$ cat src/rtl/dsn_pkg.sv
// dsn_pkg: shared op codes, 1-wire constants and FSM encodings for the DSN master
package dsn_pkg;
  typedef enum logic [1:0] {OP_INIT = 2'd0, OP_WR = 2'd1, OP_RD = 2'd2, OP_ROM = 2'd3} op_e;
  localparam logic [7:0] ROM_CMD  = 8'h33;
  localparam logic [7:0] CRC_POLY = 8'h8C;
  typedef enum logic [2:0] {
    S_IDLE, S_RST_LO, S_RST_REL, S_SLOT_LO, S_SLOT_SMP, S_SLOT_END, S_NEXT, S_UNSTART
  } state_e;
endpackage

$ cat src/rtl/dsn_crc8.sv
// dsn_crc8: reflected Dallas CRC-8 accumulator, one bit per shift_en
module dsn_crc8 import dsn_pkg::*; (
  input  logic       clock,
  input  logic       global_reset_n,
  input  logic       clear,
  input  logic       shift_en,
  input  logic       bit_in,
  output logic [7:0] crc
);
  logic [7:0] crc_q, crc_d;
  always_comb
    crc_d = clear ? 8'h00 : shift_en ? (crc_q >> 1) ^ ((crc_q[0] ^ bit_in) ? CRC_POLY : 8'h00) : crc_q;
  always_ff @(posedge clock or negedge global_reset_n)
    if (!global_reset_n) crc_q <= 8'h00;
    else crc_q <= crc_d;
  assign crc = crc_q;
endmodule

$ cat src/rtl/dsn_multi.sv
// dsn_multi: multi-channel 1-wire DSN master with single-slot ops and autonomous ROM read
module dsn_multi import dsn_pkg::*; #(
  parameter int MXCH      = 3,
  parameter int MXCHB     = 2,
  parameter int MXCNT     = 16,
  parameter int CNT_INIT  = 15,
  parameter int CNT_PRES  = 11,
  parameter int CNT_SLOT  = 13,
  parameter int CNT_LONG  = 12,
  parameter int CNT_SHORT = 6,
  parameter int CNT_READ  = 8
) (
  input  logic             clock,
  input  logic             global_reset_n,
  input  logic             start,
  input  logic [1:0]       op,
  input  logic             wr_data,
  input  logic [MXCHB-1:0] channel,
  input  logic [MXCH-1:0]  dsn_in,
  output logic [MXCH-1:0]  dsn_out,
  output logic             busy,
  output logic             done,
  output logic             rd_data,
  output logic             present,
  output logic [63:0]      rom_data,
  output logic             crc_ok,
  output logic             sel_err
);
  // Each boundary is the last clock of a 2^N-clock phase
  localparam logic [MXCNT-1:0] T_INIT  = MXCNT'((64'd1 << CNT_INIT) - 64'd1);
  localparam logic [MXCNT-1:0] T_PRES  = MXCNT'((64'd1 << CNT_PRES) - 64'd1);
  localparam logic [MXCNT-1:0] T_SLOT  = MXCNT'((64'd1 << CNT_SLOT) - 64'd1);
  localparam logic [MXCNT-1:0] T_LONG  = MXCNT'((64'd1 << CNT_LONG) - 64'd1);
  localparam logic [MXCNT-1:0] T_SHORT = MXCNT'((64'd1 << CNT_SHORT) - 64'd1);
  localparam logic [MXCNT-1:0] T_READ  = MXCNT'((64'd1 << CNT_READ) - 64'd1);
  state_e state_q, state_d;
  op_e op_q, op_d;
  logic [MXCNT-1:0] cnt_q, cnt_d;
  logic [MXCHB-1:0] ch_q, ch_d;
  logic [MXCH-1:0] out_q, out_d;
  logic [6:0] idx_q, idx_d;
  logic [63:0] rom_q, rom_d;
  logic wr_q, wr_d, rd_ph_q, rd_ph_d, smp_q, smp_d, done_q, done_d;
  logic rd_data_q, rd_data_d, present_q, present_d, crc_ok_q, crc_ok_d, sel_err_q, sel_err_d;
  logic crc_clr, crc_sh, line, slot_bit, rd_slot;
  logic [7:0] crc;
  dsn_crc8 u_crc (
    .clock(clock), .global_reset_n(global_reset_n), .clear(crc_clr),
    .shift_en(crc_sh), .bit_in(line), .crc(crc)
  );
  assign line     = dsn_in[ch_q];
  assign slot_bit = (op_q == OP_WR) ? wr_q : (op_q == OP_ROM && !rd_ph_q) ? ROM_CMD[idx_q[2:0]] : 1'b1;
  assign rd_slot  = (op_q == OP_RD) || (op_q == OP_ROM && rd_ph_q);
  assign busy     = !(state_q inside {S_IDLE, S_UNSTART});
  always_comb begin
    state_d = state_q;
    op_d = op_q;
    cnt_d = busy ? cnt_q + 1'b1 : cnt_q;
    ch_d = ch_q;
    idx_d = idx_q;
    rom_d = rom_q;
    wr_d = wr_q;
    rd_ph_d = rd_ph_q;
    smp_d = smp_q;
    rd_data_d = rd_data_q;
    present_d = present_q;
    crc_ok_d = crc_ok_q;
    sel_err_d = sel_err_q;
    crc_clr = 1'b0;
    crc_sh = 1'b0;
    case (state_q)
      S_IDLE: if (start) begin
        op_d = op_e'(op);
        wr_d = wr_data;
        ch_d = channel;
        sel_err_d = 1'b0;
        present_d = 1'b0;
        crc_ok_d = 1'b0;
        cnt_d = '0;
        if (int'(channel) >= MXCH) begin
          sel_err_d = 1'b1;
          state_d = S_UNSTART;
        end else begin
          rom_d = (op == OP_ROM) ? 64'd0 : rom_q;
          crc_clr = 1'b1;
          idx_d = '0;
          rd_ph_d = 1'b0;
          state_d = (op == OP_INIT || op == OP_ROM) ? S_RST_LO : S_SLOT_LO;
        end
      end
      S_RST_LO: if (cnt_q == T_INIT) begin
        cnt_d = '0;
        state_d = S_RST_REL;
      end
      S_RST_REL: begin
        if (cnt_q == T_PRES) begin
          present_d = ~line;
          rd_data_d = ~line;
        end
        if (cnt_q == T_INIT) begin
          cnt_d = '0;
          state_d = (op_q == OP_ROM && present_q) ? S_SLOT_LO : S_UNSTART;
        end
      end
      S_SLOT_LO: if (cnt_q == (slot_bit ? T_SHORT : T_LONG)) state_d = S_SLOT_SMP;
      // Read slots sample after release; the chip holds the line low for a 0
      S_SLOT_SMP: if (!rd_slot) state_d = S_SLOT_END;
      else if (cnt_q == T_READ) begin
        smp_d = line;
        rd_data_d = (op_q == OP_RD) ? line : rd_data_q;
        crc_sh = (op_q == OP_ROM);
        state_d = S_SLOT_END;
      end
      S_SLOT_END: if (cnt_q == T_SLOT) state_d = S_NEXT;
      S_NEXT: begin
        cnt_d = '0;
        if (op_q != OP_ROM) state_d = S_UNSTART;
        else if (!rd_ph_q) begin
          rd_ph_d = (idx_q == 7'd7);
          idx_d = (idx_q == 7'd7) ? 7'd0 : idx_q + 7'd1;
          state_d = S_SLOT_LO;
        end else begin
          rom_d[idx_q[5:0]] = smp_q;
          idx_d = idx_q + 7'd1;
          crc_ok_d = (idx_q == 7'd63) ? (crc == 8'h00) : crc_ok_q;
          state_d = (idx_q == 7'd63) ? S_UNSTART : S_SLOT_LO;
        end
      end
      S_UNSTART: if (!start) state_d = S_IDLE;
      default: state_d = S_IDLE;
    endcase
    done_d = (state_d == S_UNSTART) && (state_q != S_UNSTART);
    out_d = ~(MXCH'(state_d == S_RST_LO || state_d == S_SLOT_LO) << ch_d);
  end
  always_ff @(posedge clock or negedge global_reset_n)
    if (!global_reset_n) begin
      state_q <= S_IDLE;
      op_q <= OP_INIT;
      cnt_q <= '0;
      ch_q <= '0;
      out_q <= '1;
      idx_q <= '0;
      rom_q <= '0;
      wr_q <= 1'b0;
      rd_ph_q <= 1'b0;
      smp_q <= 1'b0;
      done_q <= 1'b0;
      rd_data_q <= 1'b0;
      present_q <= 1'b0;
      crc_ok_q <= 1'b0;
      sel_err_q <= 1'b0;
    end else begin
      state_q <= state_d;
      op_q <= op_d;
      cnt_q <= cnt_d;
      ch_q <= ch_d;
      out_q <= out_d;
      idx_q <= idx_d;
      rom_q <= rom_d;
      wr_q <= wr_d;
      rd_ph_q <= rd_ph_d;
      smp_q <= smp_d;
      done_q <= done_d;
      rd_data_q <= rd_data_d;
      present_q <= present_d;
      crc_ok_q <= crc_ok_d;
      sel_err_q <= sel_err_d;
    end
  assign dsn_out  = out_q;
  assign done     = done_q;
  assign rd_data  = rd_data_q;
  assign present  = present_q;
  assign rom_data = rom_q;
  assign crc_ok   = crc_ok_q;
  assign sel_err  = sel_err_q;
endmodule

$ cat config.mk
export PLATFORM = ihp-sg13g2
export DESIGN_NAME = dsn_multi
export DESIGN_NICKNAME = d
export VERILOG_FILES = /design/src/rtl/dsn_pkg.sv /design/src/rtl/dsn_crc8.sv /design/src/rtl/dsn_multi.sv
export SDC_FILE = /design/constraint.sdc
export NUM_CORES = 1
export LEC_CHECK = 0
export CAP_MARGIN = 20
export CORE_UTILIZATION = 48
export DETAILED_ROUTE_END_ITERATION = 16
export DONT_BUFFER_PORTS = 1
export PLACE_DENSITY = 0.62
export SLEW_MARGIN = 20
export SYNTH_ARGS = -nofsm -noshare
export SYNTH_HDL_FRONTEND = slang
export SYNTH_SLANG_ARGS = --single-unit
$ cat constraint.sdc
create_clock -name clock -period 2.5 [get_ports clock]
set_input_delay 0.25 -clock clock [delete_from_list [all_inputs] [get_ports clock]]
set_output_delay 0.25 -clock clock [all_outputs]
set_load 0.01 [all_outputs]
# Yosys cells after proc, flatten, opt, wreduce, memory -nomap -nowiden
# Memory sizes are Yosys's and may differ from the RTL's.
# Cells that the tools add are included.
totals:
  regBits: 113
  rom_bits: 8
  mem_count: 1
mem_list:
  columns: ["memory", "words", "word_bits", "rd", "rd_ports_with_merged_regs", "write_ports", "line", "rtl"]
  rows:
  - ["(no name shown)", 8, 1, 1, 0, 0, "dsn_multi.sv:52", "assign slot_bit = (op_q == OP_WR) ? wr_q : (op_q == OP_ROM && !rd_ph_q) ? ROM_CMD[idx_q[2:0]] : 1'b1;"]
op_classes:
  n_lt_le_gt_ge: 5
  n_eq_ne: 33
  n_shift: 1
  n_addsub: 2
  reduce_logical: 26
  n_mux: 68
  n_bitwise: 4
ops:
  columns: ["operator", "count"]
  rows:
  - ["two-way mux 64 bit", 5]
  - ["one-hot mux 64 bit (2 select lines)", 1]
  - ["bitwise mux 64 bit", 1]
  - ["two-way mux 16 bit", 3]
  - ["one-hot mux 16 bit (3 select lines)", 1]
  - ["two-way mux 3 bit", 13]
  - ["two-way mux 7 bit", 5]
  - ["two-way mux 1 bit", 24]
  - ["two-way mux 8 bit", 3]
  - ["one-hot mux 3 bit (8 select lines)", 1]
  - ["inequality test 2 bit, second input constant", 10]
  - ["adder 16 x 1 -> 16 bit, second input constant", 1]
  - ["== test 16 x 11 -> 1 bit, second input constant", 1]
  - ["== test 16 x 12 -> 1 bit", 1]
  - ["== test 16 x 13 -> 1 bit, second input constant", 1]
  - ["== test 16 x 15 -> 1 bit, second input constant", 1]
  - ["== test 16 x 8 -> 1 bit, second input constant", 1]
  - ["== test 3 bit, second input constant", 5]
  - ["one-hot mux 7 bit (2 select lines)", 1]
  - ["two-way mux 12 bit", 1]
  - ["AND reduction 5 bit", 2]
  - ["nonzero test 2 bit", 5]
  - ["== test 3 x 2 -> 1 bit, second input constant", 3]
  - ["logical NOT 8 bit", 1]
  - ["32 further kinds", 48]

# Logic depth before layout (Yosys ltp)
# Gate-level depths: netlist (run 1).
logic_depth:
  depth_word: 12
  depth_mapped: 11
  ltp_nobuf: 6

# Modules after synthesis
# From an unflattened synthesis (run 1), not the netlist that was laid out.
unflattened:
  hier_cells: 663
  area_unflattened_um2: 10699.4
modules_own_cells:
  columns: ["module", "area_per_inst_um2", "cells_per_inst", "instances", "seq_area_each_um2"]
  rows:
  - ["dsn_multi", 10017.2, 624, 1, 5143.8]
  - ["dsn_crc8", 682.2, 39, 1, 391.9]

# Worst setup path after synthesis (run 1)
# No wires, ideal clock.
synth_timing:
  kind: "flip-flop to flip-flop"
  startpoint: "reg state_q[1]"
  endpoint: "reg rom_q[60], in the netlist rom_data[60]"
  arrival_time_ps: 1158
  path_buffers: 5
  period_less_slack_ps: 1289
  t_required_ps: 2369
  stages_incl_launch_ff: 12
  setup_slack_ps: 1211
  setup_ps: 131
  path_cell_list: "dfrbpq_1 > buf_4 > nand3b_1 > buf_2 > or2_1 > buf_2 > a22oi_1 > nand3_1 > buf_4 > or2_1 > buf_4 > o21ai_1"
synth_via:
  elab_chain_cells: 3
synth_lines:
  columns: ["element", "line", "rtl"]
  rows:
  - ["from (decl)", "dsn_multi.sv:36", "state_e state_q, state_d;"]
  - ["from (signal assigned)", "dsn_multi.sv:153", "state_q <= state_d;"]
  - ["== test 3 bit or logical NOT 3 bit (tied branches)", "dsn_multi.sv:71", "case (state_q)"]
  - ["inequality test 2 bit (no source line), or another cell as far along", null, null]
  - ["AND reduction 6 bit (no source line)", null, null]
  - ["to (signal assigned)", "dsn_multi.sv:159", "rom_q <= rom_d;"]
  - ["to (decl)", "dsn_multi.sv:42", "logic [63:0] rom_q, rom_d;"]
# Parallel ways exist; a longest one is shown, timed or not.
# A chain may end at the register's enable or synchronous reset.

# Worst setup path in the final report (run 1)
layout_timing:
  startpoint: "reg state_q[2]"
  endpoint: "reg rom_q[39], in the netlist rom_data[39]"
# Same word-level chain as after synthesis.

==> flow_summary.ini, run 1 <==
[sta]
hold_viol_final = 0
max_freq_mhz = 570.5
final-setup-viol-count = 0
hold_slack_ps = 4.467
min_period_ps = 1753
maxSlewViolCount = 0
fin_worst_skew_ps = 21.44
worst_slack_ps = 747.2
post-route-period-util_pct = 70.11
final.setup.tns_ps = 0
rsz0062_at_grt = no
max_slew_margin_pct = 70.53
worst_pin_slew_ps = 738.9
drv_fanout = 1

[cts]
ctsRootBufferMaster = buf_8
clock_sinks = 113
numCtsBuffers = 49
cts_setup_buffers = 0
clk_latency_ps = 380
cts.clk_slew.worst_paths_ps = 20
cts_tree = done
clk_path_buf_depth = 3
h-tree-depth = 5

[synthesis]
seq_area_frac_synth_pct = 51.61
ys.flop_type = dfrbpq_1
yosys_warnings = 1
synth_largest_area_cell = dfrbpq_1
netlist_instances = 671
syn_area_per_cell_um2 = 15.99
synth.top_cell.area_share_pct = 51.61
yosys-top-cells-count = o21ai_1 (157), dfrbpq_1 (113), a21oi_1 (85), nand2_1 (44), buf_1 (41)
ys_types = 29
yosysMostFrequentCell = o21ai_1
synth_fp_nets = 682
ys_top_cells_by_area = dfrbpq_1 (52%), o21ai_1 (13%), a21oi_1 (7.2%)
ys_seq_elements = 113
syn-cell-area_um2 = 10730

[run_status]
violations = max-fanout violations
status = complete, but fails checks

[layout]
fin_util_pct = 54.88
stdcell_count = 714
final_area_um2 = 12040
drive_above_1_share_pct = 7.983
nNetsFinal = 712
area_growth_pct = 12.23
antenna_cells = 0

[power_and_ir_drop]
p_leak_nw = 696.0
total_power_mw = 6.341
powerDensity_nw_per_um2 = 526.7
peakVddDrop_mv = 7.473

[placed_design]
dpl.hpwl_um = 15640
io_buffers = 0
place_area_um2 = 10440
dp_slack_ps = 756.5
gp_congestion = 0.4784
dp.cells = 649

[critical_path]
slowest_delay_ps = 260
crit_path_top_delay_cell = nand3b_1
critical_path_class = reg -> reg
r2r_slack_ps = 750
path_cells = nand3b_1, or2_1, nand2_1, nand2_1, buf_1, buf_1, o21ai_1, o21ai_1
arrival_ps = 1990
cp_num_buf_inv = 2
rr_worst_depth = 8
r2r_end = rom_data[39]
setup.worst_path.end_class = register
critPathLaunchType = register
cp_top_family = simple AND/OR/NAND/NOR gates
r2r-start = state_q[2]
worstPathRequired_ps = 2740
critical_path.max_fanout = 8

[global_route]
track_usage_pct = 9.020
grt_max_degree = 114
antenna_found_initial = 0
grt_pass1_vias = 4904
grt_pass1_wl_um = 34260
gr-total-overflow = 0

[routing]
postRouteWirelength_um = 22520
via_per_inst = 7.049
wl_per_cell_um = 31.54
drc_errors = 0
ant_nets = 0
vias = 5033
first_pass_iters = 4
drt_iter0_drc = 331

[floorplanning]
die_h_um = 184.5
io_pins = 84
die_w_um = 184.5
initial_core_util_pct = 48.90
taps = 0
fp-row-count = 39
core_area_um2 = 21940
die_area_um2 = 34040

[run]
maxCapViolations = 0

[min_path]
hold_class = in -> async
## cell families (layout without fill, tap and decap cells)
family / Yosys count / after routing / share of synthesized area (%)
compound gates: 246 / 246 / 20.87
xor+xnor: 18 / 18 / 2.436
buf+inv: 83 / 126 / 6.614
flops: 113 / 113 / 51.61
mux: 8 / 8 / 1.353
simple gates: 203 / 203 / 17.12
## how the worst max path moves through the flow
stage,start,endpoint,slack [ps],cells after the start
floorplan,state_q[1],rom_data[60],1210,11
global placement,state_q[2],rom_data[57],820,8
detailed placement,state_q[2],rom_data[39],760,7
CTS,state_q[2],rom_data[53],740,7
global route,state_q[2],rom_data[33],590,8
finish,state_q[2],rom_data[39],750,8
## per-layer routing
layer / up-vias / global-route usage (%) / routed length (um)
Metal1: 2501 / - / -
Metal2: 2341 / 22.25 / 11250
Metal3: 191 / 13.73 / 9704
Metal4: 0 / 1.136 / 1564
Metal5: - / 0 / 0
## state kept, by name (all words and copies together), names as in the netlist, 2 cells and up
signal     cells
op_q           2
state_q        3
dsn_out        3
u_crc.crc      8
rom_data      64
idx_q          7
cnt_q         16
ch_q           2
## power breakdown
| group | total [mW] | switching [mW] | internal (mW) |
|---|---|---|---|
| clock | 2.66 | 0.746 | 1.91 |
| sequential | 2.79 | 0.0980 | 2.69 |
| combinational | 0.896 | 0.605 | 0.291 |
## cell usage in the layout (no fill, tap or decap), types with 5 or more instances in the layout
master,n
dfrbpq_1,113
xor2_1,12
buf_16,16
or2_1,11
xnor2_1,6
and2_1,16
and3_1,7
nand2b_1,19
buf_8,33
nor4_1,13
nor2_1,34
nand2_1,44
buf_1,46
o21ai_1,157
nand3_1,15
nor2_2,5
nand4_1,5
nor3_1,8
mux2_1,8
a21oi_1,85
nor2b_1,13
inv_1,29
## final cells by class
cell class | count | area [um^2]
timing repair buffer | 48 | 359.3
clock inverter | 15 | 81.65
sequential | 113 | 5536
fill | 1212 | 9898
multi-input combinational | 475 | 4482
clock buffer | 49 | 1504
inverter | 14 | 76.20
## repair_timing
action | 4_1_cts | 5_1_grt
gates resized for setup | 0 | 0
hold buffers | 0 | 1
endpoints found under the hold margin | 0 | 1
(Power assumes the default switching activity.)
==> run 2: changes to the inputs <==
--- a/config.mk
+++ b/config.mk
@@ -9,7 +9,7 @@
 export CORE_UTILIZATION = 48
 export DETAILED_ROUTE_END_ITERATION = 16
 export DONT_BUFFER_PORTS = 1
-export PLACE_DENSITY = 0.62
+export PLACE_DENSITY = 0.65
 export SLEW_MARGIN = 20
 export SYNTH_ARGS = -nofsm -noshare
 export SYNTH_HDL_FRONTEND = slang
==> constraint.sdc (replaced) <==
create_clock -name clock -period 1.45 [get_ports clock]
set_input_delay 0.145 -clock clock [delete_from_list [all_inputs] [get_ports clock]]
set_output_delay 0.145 -clock clock [all_outputs]
set_load 0.01 [all_outputs]
==> run 2 against run 1 <==
Against the previous run: routed wire length rose by 8.8%; clock skew fell by 14 ps; critical path type unchanged; combinational power rose by 110%; the run still ends with max-fanout violations unresolved; global-route usage rose by 0.47 points; core utilization rose by 3.9 points; sequential cell count did not move; register-to-register slack got worse by 690 ps; cell count rose by 9.9%; fmax rose by 26%; largest power group unchanged.
==> flow_summary.ini, run 2 (synthesized netlist as in run 1, its figures left out) <==
[run_status]
status = complete, but fails checks
violations = max-fanout violations

[power_and_ir_drop]
total_power_mw = 11.27
p_leak_nw = 655.9
powerDensity_nw_per_um2 = 874.8
peakVddDrop_mv = 12.26

[global_route]
grt_pass1_wl_um = 36370
antenna_found_initial = 0
track_usage_pct = 9.492
grt_max_degree = 74
gr-total-overflow = 0
grt_pass1_vias = 5242

[critical_path]
setup.worst_path.end_class = register
r2r_end = done
r2r_slack_ps = 60
critPathLaunch = state_q[2]
path_cells = buf_4, nand2b_1, nor4_1, nand4_1, buf_2, nand2_1, nor4_2, buf_1, nor4_1
worstPathRequired_ps = 1660
crit_path_top_delay_cell = dfrbpq_1
critical_path.max_fanout = 8
r2r-start = state_q[2]
slowest_delay_ps = 220
crit_end = done
arrival_ps = 1600
critPathLaunchType = register
crit_top_cell = nor4_1
critical_path_class = reg -> reg
rr_worst_depth = 9

[sta]
final.setup.tns_ps = 0
min_period_ps = 1390
hold_viol_final = 0
drv_fanout = 3
final-setup-viol-count = 0
max_freq_mhz = 719.3
post-route-period-util_pct = 95.87
worst_pin_slew_ps = 493.9
maxSlewViolCount = 0
max_slew_margin_pct = 80.30
fin_worst_skew_ps = 7.133

[floorplanning]
io_pins = 84
taps = 0
fp-row-count = 39
die_w_um = 184.5
die_area_um2 = 34040
initial_core_util_pct = 48.90
die_h_um = 184.5
core_area_um2 = 21940

[layout]
fin_util_pct = 58.75
ff_latch_area_um2 = 5536
largest_reg_flops = 64
mostFrequentLayoutCells = o21ai_1 (157), dfrbpq_1 (113), a21oi_1 (84), buf_1 (78), nand2_1 (44)
final_area_um2 = 12890
area_growth_pct = 20.15
drive_above_1_share_pct = 12.23
nNetsFinal = 783
antenna_cells = 0
multi_input_area_um2 = 4561
final_common_cell = o21ai_1
stdcell_count = 785
fillers = 1161

[cts]
h-tree-depth = 5
clock_sinks = 113
cts_tree = done
clk_latency_ps = 370
clk_path_buf_depth = 3
ctsRootBufferMaster = buf_8
numCtsBuffers = 49
cts.clk_slew.worst_paths_ps = 20

[min_path]
hold_class = in -> reg
hp-start = start

[placed_design]
place_area_um2 = 10810
dp.cells = 692
gp_congestion = 0.4711
io_buffers = 0
dpl.hpwl_um = 16460

[run]
maxCapViolations = 0

[routing]
postRouteWirelength_um = 24490
vias = 5396
ant_nets = 0
via_per_inst = 6.874
wl_per_cell_um = 31.20
drc_errors = 0
first_pass_iters = 4
drt_iter0_drc = 332
run 2: changes by cell type in the layout (fill, tap and decap cells not counted), sizes merged:
| cell | before | now |
|---|---|---|
| buf | 96 | 154 |
| dlygate4sd3 | 1 | 14 |
run 2: how the worst min path moves through the flow:
stage	to	depth (start not counted)
after floorplan	ch_q[0]	0
after global placement	op_q[0]	1
after detailed placement	cnt_q[5]	2
after CTS	state_q[1]	0
after global routing	cnt_q[0]	3
final	cnt_q[0]	3
run 2: power breakdown:
group | internal [mW] | switching (mW)
Clock | 3.29 | 1.28
Combinational | 0.712 | 1.21
Sequential | 4.63 | 0.152
run 2: timing repair:
action,4_1_cts,5_1_grt
hold buffers,9,6
setup endpoints to repair,0,64
resized for setup,0,24
setup buffers,0,9
hold endpoints to repair,31,8
run 2: critical path, delay by kind of cell (launching register included):
kind | cells | cell delay, ps
DFF | 1 | 220
buffers and inverters | 3 | 350
and+or+nand+nor | 6 | 670
run 2: metrics by stage:
step                      setup slack, ps  hold WS [ps]
final                               59.84         20.46
after global routing               -43.02         17.39
after CTS                          0.3844         6.817
after detailed placement            19.41         280.1
after global placement              15.06         280.0
after floorplan                     160.9         242.0
run 2: cell type report:
cell class	count	area share (%)
Clock buffer	49	11.67
Clock inverter	15	0.6335
Inverter	14	0.5913
Multi-Input combinational cell	475	35.39
Sequential cell	113	42.95
Timing Repair Buffer	119	8.757
run 2: metal layers:
layer   up-vias  wire [um]  GRT usage [%]  share of wire [%]
Metal5        -         36              0               0.15
Metal4        5       1589         0.6603                6.5
Metal3      198      10420          14.25                 43
Metal2     2550      12450          24.21                 51
Metal1     2643          -              -                  -
